### src/rtl/sb_sched_pkg.sv
// Shared types for the sideband transaction scheduler: FSM states and the
// trans_sel encoding understood by the transactions generator and link control unit.
package sb_sched_pkg;

    typedef enum logic [1:0] {
        IDLE  = 2'd0,
        ISSUE = 2'd1,
        BUSY  = 2'd2,
        GAP   = 2'd3
    } sched_state_e;

    typedef enum logic [2:0] {
        TS_NONE   = 3'd0,
        TS_AT_CMD = 3'd2,
        TS_AT_RSP = 3'd3,
        TS_LT     = 3'd4
    } trans_sel_e;

endpackage

### src/rtl/sb_timeout_cnt.sv
// Saturating timeout counter: clear forces zero, enable counts up to MAX and holds;
// expired is high while the count sits at MAX.
module sb_timeout_cnt #(
    parameter int MAX = 255
) (
    input  logic sb_clk,
    input  logic rst,
    input  logic clear,
    input  logic enable,
    output logic expired
);

    localparam int W = (MAX > 0) ? $clog2(MAX + 1) : 1;

    logic [W-1:0] cnt_q;
    logic [W-1:0] cnt_d;

    always_comb begin
        cnt_d = cnt_q;
        if (clear) begin
            cnt_d = '0;
        end else if (enable && (cnt_q != W'(MAX))) begin
            cnt_d = cnt_q + W'(1);
        end
    end

    always_ff @(posedge sb_clk or negedge rst) begin
        if (!rst) begin
            cnt_q <= '0;
        end else begin
            cnt_q <= cnt_d;
        end
    end

    assign expired = (cnt_q == W'(MAX));

endmodule

### src/rtl/sb_trans_scheduler.sv
// Sideband transaction scheduler: arbitrates AT response / LT / AT command requests and
// tracks the outstanding AT command. Define SB_AT_RETRY_EN to re-send on response timeout.
module sb_trans_scheduler
    import sb_sched_pkg::*;
#(
    parameter int BUSY_TO   = 255,
    parameter int RSP_TO    = 1000,
    parameter int MAX_RETRY = 2,
    parameter int GAP_CYC   = 2
) (
    input  logic       sb_clk,
    input  logic       rst,
    input  logic       lt_req,
    input  logic       at_cmd_req,
    input  logic [7:0] at_cmd_addr,
    input  logic       at_rsp_req,
    input  logic [7:0] at_rsp_addr,
    input  logic       at_rsp_rcvd,
    input  logic       trans_sent,
    input  logic       disconnected_s,
    output logic [2:0] trans_sel,
    output logic [7:0] control_unit_data,
    output logic       lt_done,
    output logic       at_cmd_done,
    output logic       at_rsp_done,
    output logic       at_cmd_err,
    output logic       busy_err,
    output logic       sched_busy
);

`ifdef SB_AT_RETRY_EN
    localparam bit RETRY_ENABLED = 1'b1;
`else
    localparam bit RETRY_ENABLED = 1'b0;
`endif
    // With retry disabled the limit collapses to zero, so the first timeout is fatal.
    localparam int RETRY_LIMIT = RETRY_ENABLED ? MAX_RETRY : 0;
    localparam int RW = (MAX_RETRY > 0) ? $clog2(MAX_RETRY + 1) : 1;
    localparam int GW = (GAP_CYC > 0) ? $clog2(GAP_CYC + 1) : 1;

    sched_state_e   state_q, state_d;
    trans_sel_e     trans_sel_q, trans_sel_d;
    trans_sel_e     owner_q, owner_d;
    logic [7:0]     data_q, data_d;
    logic [7:0]     cmd_addr_q, cmd_addr_d;
    logic [GW-1:0]  gap_q, gap_d;
    logic [RW-1:0]  retry_q, retry_d;
    logic           outstanding_q, outstanding_d;
    logic           lt_done_q, lt_done_d;
    logic           at_cmd_done_q, at_cmd_done_d;
    logic           at_rsp_done_q, at_rsp_done_d;
    logic           at_cmd_err_q, at_cmd_err_d;
    logic           busy_err_q, busy_err_d;
    logic           sched_busy_q, sched_busy_d;
    logic           busy_expired;
    logic           rsp_expired;

    sb_timeout_cnt #(.MAX(BUSY_TO)) u_busy_to (
        .sb_clk  (sb_clk),
        .rst     (rst),
        .clear   ((state_q != BUSY) || disconnected_s),
        .enable  (state_q == BUSY),
        .expired (busy_expired)
    );

    sb_timeout_cnt #(.MAX(RSP_TO)) u_rsp_to (
        .sb_clk  (sb_clk),
        .rst     (rst),
        .clear   (!outstanding_q || disconnected_s),
        .enable  (outstanding_q),
        .expired (rsp_expired)
    );

    always_comb begin
        state_d       = state_q;
        trans_sel_d   = TS_NONE;
        owner_d       = owner_q;
        data_d        = data_q;
        cmd_addr_d    = cmd_addr_q;
        gap_d         = gap_q;
        retry_d       = retry_q;
        outstanding_d = outstanding_q;
        lt_done_d     = 1'b0;
        at_cmd_done_d = 1'b0;
        at_rsp_done_d = 1'b0;
        at_cmd_err_d  = 1'b0;
        busy_err_d    = 1'b0;

        // Response tracking runs alongside the FSM; a response beats a same-cycle timeout.
        if (outstanding_q) begin
            if (at_rsp_rcvd) begin
                at_cmd_done_d = 1'b1;
                outstanding_d = 1'b0;
                retry_d       = '0;
            end else if (rsp_expired) begin
                outstanding_d = 1'b0;
                if (retry_q != RW'(RETRY_LIMIT)) begin
                    retry_d = retry_q + RW'(1);
                end else begin
                    at_cmd_err_d = 1'b1;
                    retry_d      = '0;
                end
            end
        end else if (!at_cmd_req) begin
            retry_d = '0;
        end

        case (state_q)
            IDLE: begin
                // Done/err pulses still visible this cycle mask the requester that has not yet dropped.
                if (!disconnected_s) begin
                    if (at_rsp_req && !at_rsp_done_q) begin
                        state_d     = ISSUE;
                        trans_sel_d = TS_AT_RSP;
                        owner_d     = TS_AT_RSP;
                        data_d      = at_rsp_addr;
                    end else if (lt_req && !lt_done_q) begin
                        state_d     = ISSUE;
                        trans_sel_d = TS_LT;
                        owner_d     = TS_LT;
                        data_d      = 8'h00;
                    end else if (at_cmd_req && !outstanding_q && !at_cmd_done_q && !at_cmd_err_q) begin
                        state_d     = ISSUE;
                        trans_sel_d = TS_AT_CMD;
                        owner_d     = TS_AT_CMD;
                        data_d      = (retry_q != '0) ? cmd_addr_q : at_cmd_addr;
                        cmd_addr_d  = data_d;
                    end
                end
            end
            ISSUE: begin
                state_d = BUSY;
            end
            BUSY: begin
                if (trans_sent || busy_expired) begin
                    state_d = (GAP_CYC == 0) ? IDLE : GAP;
                    gap_d   = '0;
                    if (trans_sent) begin
                        case (owner_q)
                            TS_LT:     lt_done_d     = 1'b1;
                            TS_AT_RSP: at_rsp_done_d = 1'b1;
                            TS_AT_CMD: outstanding_d = 1'b1;
                            default:   ;
                        endcase
                    end else begin
                        busy_err_d = 1'b1;
                    end
                end
            end
            GAP: begin
                if (gap_q == GW'(GAP_CYC - 1)) begin
                    state_d = IDLE;
                end else begin
                    gap_d = gap_q + GW'(1);
                end
            end
            default: state_d = IDLE;
        endcase

        if (disconnected_s) begin
            state_d       = IDLE;
            trans_sel_d   = TS_NONE;
            outstanding_d = 1'b0;
            retry_d       = '0;
            lt_done_d     = 1'b0;
            at_cmd_done_d = 1'b0;
            at_rsp_done_d = 1'b0;
            at_cmd_err_d  = 1'b0;
            busy_err_d    = 1'b0;
        end

        sched_busy_d = (state_d != IDLE);
    end

    always_ff @(posedge sb_clk or negedge rst) begin
        if (!rst) begin
            state_q       <= IDLE;
            trans_sel_q   <= TS_NONE;
            owner_q       <= TS_NONE;
            data_q        <= 8'h00;
            cmd_addr_q    <= 8'h00;
            gap_q         <= '0;
            retry_q       <= '0;
            outstanding_q <= 1'b0;
            lt_done_q     <= 1'b0;
            at_cmd_done_q <= 1'b0;
            at_rsp_done_q <= 1'b0;
            at_cmd_err_q  <= 1'b0;
            busy_err_q    <= 1'b0;
            sched_busy_q  <= 1'b0;
        end else begin
            state_q       <= state_d;
            trans_sel_q   <= trans_sel_d;
            owner_q       <= owner_d;
            data_q        <= data_d;
            cmd_addr_q    <= cmd_addr_d;
            gap_q         <= gap_d;
            retry_q       <= retry_d;
            outstanding_q <= outstanding_d;
            lt_done_q     <= lt_done_d;
            at_cmd_done_q <= at_cmd_done_d;
            at_rsp_done_q <= at_rsp_done_d;
            at_cmd_err_q  <= at_cmd_err_d;
            busy_err_q    <= busy_err_d;
            sched_busy_q  <= sched_busy_d;
        end
    end

    assign trans_sel         = trans_sel_q;
    assign control_unit_data = data_q;
    assign lt_done           = lt_done_q;
    assign at_cmd_done       = at_cmd_done_q;
    assign at_rsp_done       = at_rsp_done_q;
    assign at_cmd_err        = at_cmd_err_q;
    assign busy_err          = busy_err_q;
    assign sched_busy        = sched_busy_q;

endmodule

### config.mk
export PLATFORM = ihp-sg13g2
export DESIGN_NAME = sb_trans_scheduler
export DESIGN_NICKNAME = d
export VERILOG_FILES = /design/src/rtl/sb_sched_pkg.sv /design/src/rtl/sb_timeout_cnt.sv /design/src/rtl/sb_trans_scheduler.sv
export SDC_FILE = /design/constraint.sdc
export NUM_CORES = 1
export LEC_CHECK = 0
export BUFFER_PORTS_ARGS = -buffer_cell sg13g2_buf_2
export CORE_MARGIN = 24
export CORE_UTILIZATION = 40
export DETAILED_ROUTE_END_ITERATION = 8
export GPL_TIMING_DRIVEN = 0
export PLACE_DENSITY = 0.59
export SKIP_LAST_GASP = 1
export SLEW_MARGIN = 20
export SYNTH_ARGS = -nofsm -noshare
export SYNTH_HDL_FRONTEND = slang
export SYNTH_SLANG_ARGS = --single-unit
### constraint.sdc
create_clock -name sb_clk -period 2.1 [get_ports sb_clk]
set_input_delay 0.525 -clock sb_clk [delete_from_list [all_inputs] [get_ports sb_clk]]
set_output_delay 0.525 -clock sb_clk [all_outputs]
set_load 0.03 [all_outputs]
### ihp-sg13g2_excerpts/config.mk
# From ihp-sg13g2/config.mk (excerpt)
# The design's config.mk overrides what is set with ?=.
export DONT_USE_CELLS += \
sg13g2_lgcp_1 \
sg13g2_sighold \
sg13g2_slgcp_1 \
sg13g2_dfrbp_2
export CORE_MARGIN ?= 17.5
export PLACE_DENSITY ?= 0.65
export MIN_ROUTING_LAYER    ?= Metal2
export MAX_ROUTING_LAYER    ?= Metal5
### ihp-sg13g2_excerpts/tech.lef
# From ihp-sg13g2/lef/sg13g2_tech.lef (excerpt)
LAYER Metal1
  TYPE ROUTING ;
  DIRECTION HORIZONTAL ;
  PITCH 0.42 ;
  WIDTH 0.16 ;
END Metal1
LAYER Metal2
  TYPE ROUTING ;
  DIRECTION VERTICAL ;
  PITCH 0.48 ;
  WIDTH 0.20 ;
END Metal2
LAYER Metal3
  TYPE ROUTING ;
  DIRECTION HORIZONTAL ;
  PITCH 0.42 ;
  WIDTH 0.20 ;
END Metal3
LAYER Metal4
  TYPE ROUTING ;
  DIRECTION VERTICAL ;
  PITCH 0.48 ;
  WIDTH 0.20 ;
END Metal4
LAYER Metal5
  TYPE ROUTING ;
  DIRECTION HORIZONTAL ;
  PITCH 0.42 ;
  WIDTH 0.20 ;
END Metal5
# From ihp-sg13g2/lef/sg13g2_stdcell.lef (excerpt)
SITE CoreSite
  CLASS CORE ;
  SIZE 0.48 BY 3.78 ;
END CoreSite
### ihp-sg13g2_excerpts/setRC.tcl
# From ihp-sg13g2/setRC.tcl (excerpt)
# kohm/um and pF/um, for estimates until the routed wires are extracted.
set_layer_rc -layer Metal2 -resistance 2.53519E-03 -capacitance 1.69121E-04
set_layer_rc -layer Metal3 -resistance 1.54329E-03 -capacitance 1.82832E-04
set_layer_rc -layer Metal4 -resistance 6.31424E-04 -capacitance 1.66454E-04
set_layer_rc -layer Metal5 -resistance 6.84051E-04 -capacitance 8.57431E-05
set_wire_rc -signal -resistance 2.07259E-03 -capacitance 1.73072E-04
set_wire_rc -clock -resistance 2.48603E-03 -capacitance 1.44812E-04
### ihp-sg13g2_excerpts/cells.lib
/* An excerpt, not the whole library; the values are those that the flow read. It holds, for a
   selection of cell families, the type with the most total area after synthesis. Some cells of the
   worst setup path after layout are included. Delay tables are given for some arcs of that path,
   cut to the rows and columns near its slews and loads. Of an arc's conditions, only those that set
   its delay on the path are kept. The other tables are samples, cut to their first index points.
   Other cells, attributes and tables are omitted. */
/* ihp-sg13g2/lib/sg13g2_stdcell_typ_1p20V_25C.lib */
library (sg13g2_stdcell_typ_1p20V_25C) {
  delay_model : table_lookup;
  capacitive_load_unit (1,pf);
  leakage_power_unit : "1pW";
  time_unit : "1ns";
  voltage_unit : "1V";
  nom_temperature : 25;
  nom_voltage : 1.2;
  operating_conditions (sg13g2_stdcell_typ_1p20V_25C) {
    process : 1;
    temperature : 25;
    voltage : 1.2;
  }
  power_lut_template (POWER_7x7ds1) {
    variable_1 : input_transition_time;
    variable_2 : total_output_net_capacitance;
  }
  lu_table_template (TIMING_DELAY_7x7ds1) {
    variable_1 : input_net_transition;
    variable_2 : total_output_net_capacitance;
  }
  power_lut_template (passive_POWER_7x1ds1) {
    variable_1 : input_transition_time;
  }
  cell (sg13g2_a21oi_1) {
    area : 9.072;
    pin (Y) {
      direction : "output";
      function : "!((A1*A2)+B1)";
      timing () {
        related_pin : "A1";
        timing_sense : negative_unate;
        timing_type : combinational;
        cell_rise (TIMING_DELAY_7x7ds1) {
          index_1 ("0.0966, 0.174, 0.3294");
          index_2 ("0.001, 0.0234, 0.039");
          values ( \
            "0.0726478, 0.211162, 0.301619", \
            "0.0867366, 0.238452, 0.33006", \
            "0.104241, 0.286579, 0.384197" \
          );
        }
      }
    }
    pin (A1) {
      direction : "input";
      capacitance : 0.00301392;
      rise_capacitance : 0.00298592;
      fall_capacitance : 0.00304192;
    }
    pin (A2) {
      direction : "input";
      capacitance : 0.00304949;
      rise_capacitance : 0.00309582;
      fall_capacitance : 0.00300316;
    }
    pin (B1) {
      direction : "input";
      capacitance : 0.00287829;
      rise_capacitance : 0.0029488;
      fall_capacitance : 0.00280779;
    }
  }
  cell (sg13g2_and2_1) {
    area : 9.072;
    pin (X) {
      direction : "output";
      function : "(A*B)";
      timing () {
        related_pin : "B";
        timing_sense : positive_unate;
        timing_type : combinational;
        cell_fall (TIMING_DELAY_7x7ds1) {
          index_1 ("0.0186, 0.0966");
          index_2 ("0.001, 0.0234, 0.039");
          values ( \
            "0.0614448, 0.117965, 0.153018", \
            "0.0973659, 0.155017, 0.190214" \
          );
        }
      }
    }
    pin (A) {
      direction : "input";
      capacitance : 0.00254256;
      rise_capacitance : 0.00254437;
      fall_capacitance : 0.00254074;
    }
    pin (B) {
      direction : "input";
      capacitance : 0.00253612;
      rise_capacitance : 0.0025895;
      fall_capacitance : 0.00248274;
    }
  }
  cell (sg13g2_buf_1) {
    area : 7.2576;
    pin (X) {
      direction : "output";
      function : "A";
      timing () {
        related_pin : "A";
        timing_sense : positive_unate;
        timing_type : combinational;
        cell_rise (TIMING_DELAY_7x7ds1) {
          index_1 ("0.0186, 0.0966");
          index_2 ("0.039, 0.0648");
          values ( \
            "0.158891, 0.230819", \
            "0.192875, 0.26469" \
          );
        }
        cell_fall (TIMING_DELAY_7x7ds1) {
          index_1 ("0.0186, 0.0966, 0.174");
          index_2 ("0.001, 0.0234, 0.039");
          values ( \
            "0.0526983, 0.107891, 0.142774", \
            "0.0854813, 0.142136, 0.177085", \
            "0.105421, 0.163464, 0.198522" \
          );
        }
      }
    }
    pin (A) {
      direction : "input";
      capacitance : 0.00226339;
      rise_capacitance : 0.00229273;
      fall_capacitance : 0.00223405;
    }
  }
  cell (sg13g2_buf_2) {
    area : 9.072;
    pin (X) {
      direction : "output";
      function : "A";
      timing () {
        related_pin : "A";
        timing_sense : positive_unate;
        timing_type : combinational;
        cell_rise (TIMING_DELAY_7x7ds1) {
          index_1 ("0.0186, 0.0966");
          index_2 ("0.001, 0.0468");
          values ( \
            "0.0560683, 0.126202", \
            "0.0935084, 0.164723" \
          );
        }
      }
    }
    pin (A) {
      direction : "input";
      capacitance : 0.00261926;
      rise_capacitance : 0.002663;
      fall_capacitance : 0.00257552;
    }
  }
  cell (sg13g2_dfrbpq_1) {
    area : 48.9888;
    cell_leakage_power : 510.516;
    pin (Q) {
      direction : "output";
      function : "IQ";
    }
    pin (CLK) {
      direction : "input";
      capacitance : 0.00276968;
      rise_capacitance : 0.00296935;
      fall_capacitance : 0.00253673;
      internal_power () {
        rise_power (passive_POWER_7x1ds1) {
          index_1 ("0.0186, 0.0966");
          values ( \
            "0.0110468, 0.0106605" \
          );
        }
      }
    }
    pin (D) {
      direction : "input";
      capacitance : 0.00141962;
      rise_capacitance : 0.00140953;
      fall_capacitance : 0.00142972;
    }
    pin (RESET_B) {
      direction : "input";
      capacitance : 0.00508666;
      rise_capacitance : 0.00509659;
      fall_capacitance : 0.00507838;
    }
    ff (IQ,IQN) {
      clear : "RESET_B'";
      clocked_on : "CLK";
      next_state : "D";
    }
  }
  cell (sg13g2_mux2_1) {
    area : 18.144;
    cell_leakage_power : 246.339;
    pin (X) {
      direction : "output";
      function : "(!S*A0)+(S*A1)";
      timing () {
        related_pin : "S";
        timing_sense : negative_unate;
        timing_type : combinational;
        when : "(A0 * !A1)";
        cell_fall (TIMING_DELAY_7x7ds1) {
          index_1 ("0.174, 0.3294");
          index_2 ("0.001, 0.0234");
          values ( \
            "0.193266, 0.259153", \
            "0.223782, 0.289763" \
          );
        }
      }
      internal_power () {
        related_pin : "S";
        rise_power (POWER_7x7ds1) {
          index_1 ("0.0186, 0.0966, 0.174");
          index_2 ("0.001, 0.0234, 0.039");
          values ( \
            "0.00907677, 0.00945737, 0.00948487", \
            "0.00898543, 0.00934673, 0.00940513", \
            "0.00895423, 0.00924473, 0.00930633" \
          );
        }
      }
    }
    pin (A0) {
      direction : "input";
      capacitance : 0.00278055;
      rise_capacitance : 0.00282301;
      fall_capacitance : 0.00273808;
    }
    pin (A1) {
      direction : "input";
      capacitance : 0.00288461;
      rise_capacitance : 0.0029269;
      fall_capacitance : 0.00284232;
    }
    pin (S) {
      direction : "input";
      capacitance : 0.00505031;
      rise_capacitance : 0.00509659;
      fall_capacitance : 0.00500403;
    }
  }
  cell (sg13g2_nand2b_1) {
    area : 9.072;
    pin (Y) {
      direction : "output";
      function : "!(!A_N*B)";
      timing () {
        related_pin : "B";
        timing_sense : negative_unate;
        timing_type : combinational;
        cell_fall (TIMING_DELAY_7x7ds1) {
          index_1 ("0.0186, 0.0966");
          index_2 ("0.001, 0.0234");
          values ( \
            "0.0378554, 0.132506", \
            "0.0611691, 0.167966" \
          );
        }
      }
    }
    pin (A_N) {
      direction : "input";
      capacitance : 0.00224218;
      rise_capacitance : 0.0022721;
      fall_capacitance : 0.00221226;
    }
    pin (B) {
      direction : "input";
      capacitance : 0.00302537;
      rise_capacitance : 0.00314371;
      fall_capacitance : 0.00290704;
    }
  }
  cell (sg13g2_nor2_1) {
    area : 7.2576;
    cell_leakage_power : 82.9235;
    pin (Y) {
      direction : "output";
      function : "!(A+B)";
    }
    pin (A) {
      direction : "input";
      capacitance : 0.00304068;
      rise_capacitance : 0.00301218;
      fall_capacitance : 0.00306918;
    }
    pin (B) {
      direction : "input";
      capacitance : 0.00291906;
      rise_capacitance : 0.00299277;
      fall_capacitance : 0.00284534;
    }
  }
}
== The excerpt's cells in the synthesized netlist ==
Instances and area
  dfrbpq_1: number 53, total area 2596.4 um^2
  mux2_1: number 25, total area 453.6 um^2
  nor2_1: number 28, total area 203.2 um^2
  and2_1: number 16, total area 145.2 um^2
  nand2b_1: number 7, total area 63.5 um^2
  a21oi_1: number 5, total area 45.4 um^2
  buf_2: number 3, total area 27.2 um^2
  buf_1: number 3, total area 21.8 um^2
  types not in the excerpt (17): number 97, total area 983.4 um^2
  total: number 237, total area 4539.6 um^2

== Cell delays on the worst setup path of the routed design ==
Extracted parasitics: loads include the wires, and delays are computed at the effective capacitance, not at the whole load.
Start of the path
  kind: in2reg
  input arrival: 0.5250 ns
Arc by arc
  buf_2: timing arc A -> X, edges rise -> rise, wire delay to the input 0.0001 ns, slew at the input 0.0001 ns, load capacitance 0.0040 pF, arc delay 0.0517 ns, output arrival 0.5768 ns
  nand2b_1: timing arc B -> Y, edges rise -> fall, wire delay to the input 0.0000 ns, slew at the input 0.0195 ns, load capacitance 0.0126 pF, arc delay 0.0870 ns, output arrival 0.6638 ns
  and2_1: timing arc B -> X, edges fall -> fall, wire delay to the input 0.0002 ns, slew at the input 0.0836 ns, load capacitance 0.0032 pF, arc delay 0.0970 ns, output arrival 0.7610 ns
  buf_2: timing arc A -> X, edges fall -> fall, wire delay to the input 0.0000 ns, slew at the input 0.0230 ns, load capacitance 0.0174 pF, arc delay 0.0850 ns, output arrival 0.8461 ns
  buf_1: timing arc A -> X, edges fall -> fall, wire delay to the input 0.0001 ns, slew at the input 0.0386 ns, load capacitance 0.0359 pF, arc delay 0.1442 ns, output arrival 0.9904 ns
  a21oi_1: timing arc A1 -> Y, edges fall -> rise, wire delay to the input 0.0001 ns, slew at the input 0.1166 ns, load capacitance 0.0032 pF, arc delay 0.0905 ns, output arrival 1.0810 ns
  buf_2: timing arc A -> X, edges rise -> rise, wire delay to the input 0.0000 ns, slew at the input 0.0652 ns, load capacitance 0.0238 pF, arc delay 0.1135 ns, output arrival 1.1946 ns
  buf_1: timing arc A -> X, edges rise -> rise, wire delay to the input 0.0003 ns, slew at the input 0.0591 ns, load capacitance 0.0545 pF, arc delay 0.2184 ns, output arrival 1.4133 ns
  mux2_1: timing arc S -> X, edges rise -> fall, wire delay to the input 0.0018 ns, slew at the input 0.2264 ns, load capacitance 0.0032 pF, arc delay 0.2101 ns, output arrival 1.6252 ns
At the end point
  arrival: 1.6252 ns
  required time: 2.2180 ns
  path slack: 0.5928 ns

==> results.md <==
* Status: complete, no violations
* Fmax at 663 MHz
* Detailed Place HPWL at 6210 um
* Fin. max-slew vios at 0
* Vias in the first global route at 1937
* Clk_skew at 0.00215 ns
* Synth cell types at 25
* Setup crit end kind: register
* Hold Buf Count CTS at 0
* Drt total wl at 7940 um
* Max_cap viols at 0
* Grt total ovfl at 0
* Worst min-delay path class: reg2reg
* Hold path endpoint: gap_q[1]
* Synth Cell Area at 4540 sq um
* Post-synthesis sequential element count at 53
* Pleak at 375 nW
* Cells after Synth at 237
* Final Setup Violations at 0
* PwrDens at 461 nW/um^2
* Worst-skew pair later-pin latency at 0.23 ns
* Crit path required time at 2.22 ns
* Start point of the worst hold path: gap_q[1]
* RSZ-0062 raised after global routing: false
* Multi-input logic area at 1830 sq um
* Row count at 27
* Cts bufs inserted at 9
* # Post-CTS Setup Buffers at 0
* Layout net count at 327
* Area growth from synthesis to layout at 13.6%
* Slew @ Worst Pin at 0.341 ns
* TritonCTS Sinks at 53
* Reg2reg path depth at 8
* Largest net degree at the start of global routing at 9
* Post-CTS Resized at 0
* # DRC at 0
* CP Class: in2reg
* Clock Path Buffers at 2
* RR Endpoint: control_unit_data[2]
* DRT Pass-1 Iters at 4
* Hold depth at 2
* Layout cell share with drive strength beyond 1 at 17.8%
* Reg2reg setup slack at 0.73 ns
* Overall Global Routing Usage at 4.75%
* Reg2reg start: lt_done
* Die area at 23900 sq um
* Die Ht at 155 um
* Startpoint Class: primary input
* Core area at 10800 sq um
* First-pass GRT wire length at 12700 um
* Starting Density at 41.9%
* CTS tree: built
* Clock root cell: buf_4
* Top-level port count at 41
* VDD IR max at 3.18 mV
* RePlAce Congestion at 0.523
* Drt initial violations at 96
* Sequential fraction of the synthesis area at 57.2%
* Drt wl/cell at 26.1 um
* Drt via density at 6.07
* Syn Nets at 261
* Via count at 1844
* Final hold vios at 0
* Tap cells at 0
* Syn Area/Cell at 19.2 sq um
* Initial antenna violation count at 0
* Final ANT Viol Nets at 0
* CP Max Fanout at 8
* Worst hold margin at 0.278 ns
* Reg clk slew, reported paths at 0.05 ns
* Synth Warn # at 1
* Max-fanout violation count at 0
* Port Buffers at 40
* Tmin final at 1.51 ns
* Antenna Cells at 0
* Period utilization at 71.8%
* Die W at 155 um
* Setup TNS at 0 ns
* Slew headroom at 86.4%
* Register area at 2600 sq um
* Arr. time, crit path at 1.63 ns
* Filler cells at 635
* H-tree levels at 3
cells in the mapped netlist:
library cell | instances | area share (%)
nor2_1 | 28 | 4.5
a21o_1 | 11 | 3.1
and4_1 | 3 | 0.96
nor3_1 | 11 | 2.2
a21oi_1 | 5 | 1.0
nor2b_1 | 2 | 0.40
xnor2_1 | 8 | 2.6
inv_1 | 11 | 1.3
o21ai_1 | 10 | 2.0
nand2_1 | 11 | 1.8
nand3_1 | 5 | 1.0
or3_1 | 1 | 0.28
nand4_1 | 7 | 1.7
mux2_1 | 25 | 10
and2_1 | 16 | 3.2
or2_1 | 6 | 1.2
dfrbpq_1 | 53 | 57
xor2_1 | 4 | 1.3
nor2_2 | 1 | 0.24
nor4_1 | 3 | 0.72
buf_2 | 3 | 0.60
nor3_2 | 1 | 0.36
buf_1 | 3 | 0.48
or4_1 | 2 | 0.64
nand2b_1 | 7 | 1.4
stage by stage:
step                      cell area [sq um]  setup WS (ns)  util [%]  std cells  total power, mW
after floorplan                        4540          0.783         -        237             1.87
after global placement                 4900          0.508      45.3        277             2.00
after detailed placement               5010          0.304      46.3        292             2.02
after CTS                              5160          0.561      47.6        304             2.40
after global routing                   5160          0.491      47.6        304             2.47
final                                  5160          0.593      47.6        304             2.38
report_power, final:
group / switching (mW) / total [mW] / internal, mW
Sequential: 0.0655 / 1.66 / 1.59
Combinational: 0.178 / 0.333 / 0.155
Clock: 0.223 / 0.386 / 0.163
Total: 0.466 / 2.38 / 1.91
state kept, by name (all words and copies together) (netlist names):
name / count
u_rsp_to.cnt_q: 10
cmd_addr_q: 8
control_unit_data: 8
u_busy_to.cnt_q: 8
owner_q: 3
trans_sel: 3
gap_q: 2
retry_q: 2
state_q: 2
at_cmd_done: 1
at_cmd_err: 1
at_rsp_done: 1
busy_err: 1
lt_done: 1
outstanding_q: 1
sched_busy: 1
area by class of cell:
cell class                      instances  area share [%]
Sequential cell                        53            50.3
Multi-Input combinational cell        167            35.6
Timing Repair Buffer                   55            9.15
Clock buffer                            9            2.53
Inverter                               11            1.16
Buffer                                  6           0.950
Clock inverter                          3           0.317
worst max-delay path, cell delays in order:
cell,delay [ns]
buf_2,0.05
nand2b_1,0.09
and2_1,0.10
buf_2,0.09
buf_1,0.14
a21oi_1,0.09
buf_2,0.11
buf_1,0.22
mux2_1,0.21
logic make-up (layout without fill, tap and decap cells):
family                 Yosys count  count (layout)  share of synthesized area, %
AO/OA/AOI/OAI                   26              26                          6.08
XOR/XNOR                        12              12                          3.84
buffers and inverters           17              84                          2.40
flip-flops                      53              53                          57.2
multiplexers                    25              25                          9.99
AND/OR/NAND/NOR                104             104                          20.5
layout by cell type (no fill, tap or decap), drive strengths merged:
cell and n:
xor2 4, nand3 5, nor3 12, or3 1, mux2 25, or4 2, nor2b 2, or2 6
nor2 29, nand2 11, a21oi 5, dfrbpq 53, inv 14, o21ai 10, buf 70, and4 3
a21o 11, nand2b 7, nor4 3, and2 16, xnor2 8, nand4 7
worst max path at each step:
stage | startpoint | end | slack, ns
detailed placement | lt_req | control_unit_data[7] | 0.30
global route | at_rsp_req | control_unit_data[2] | 0.49
global placement | disconnected_s | cmd_addr_q[7] | 0.51
CTS | lt_req | control_unit_data[6] | 0.56
finish | lt_req | control_unit_data[2] | 0.59
floorplan | disconnected_s | cmd_addr_q[1] | 0.78
routing by layer:
layer   vias to the layer above  track usage [%]  routed length [um]
Metal5                        -                0                   0
Metal4                        0                0                 181
Metal3                       27             7.95                3770
Metal2                      832             11.4                3980
Metal1                      985                -                   -
No activity file was read; power rests on OpenSTA's default activity.
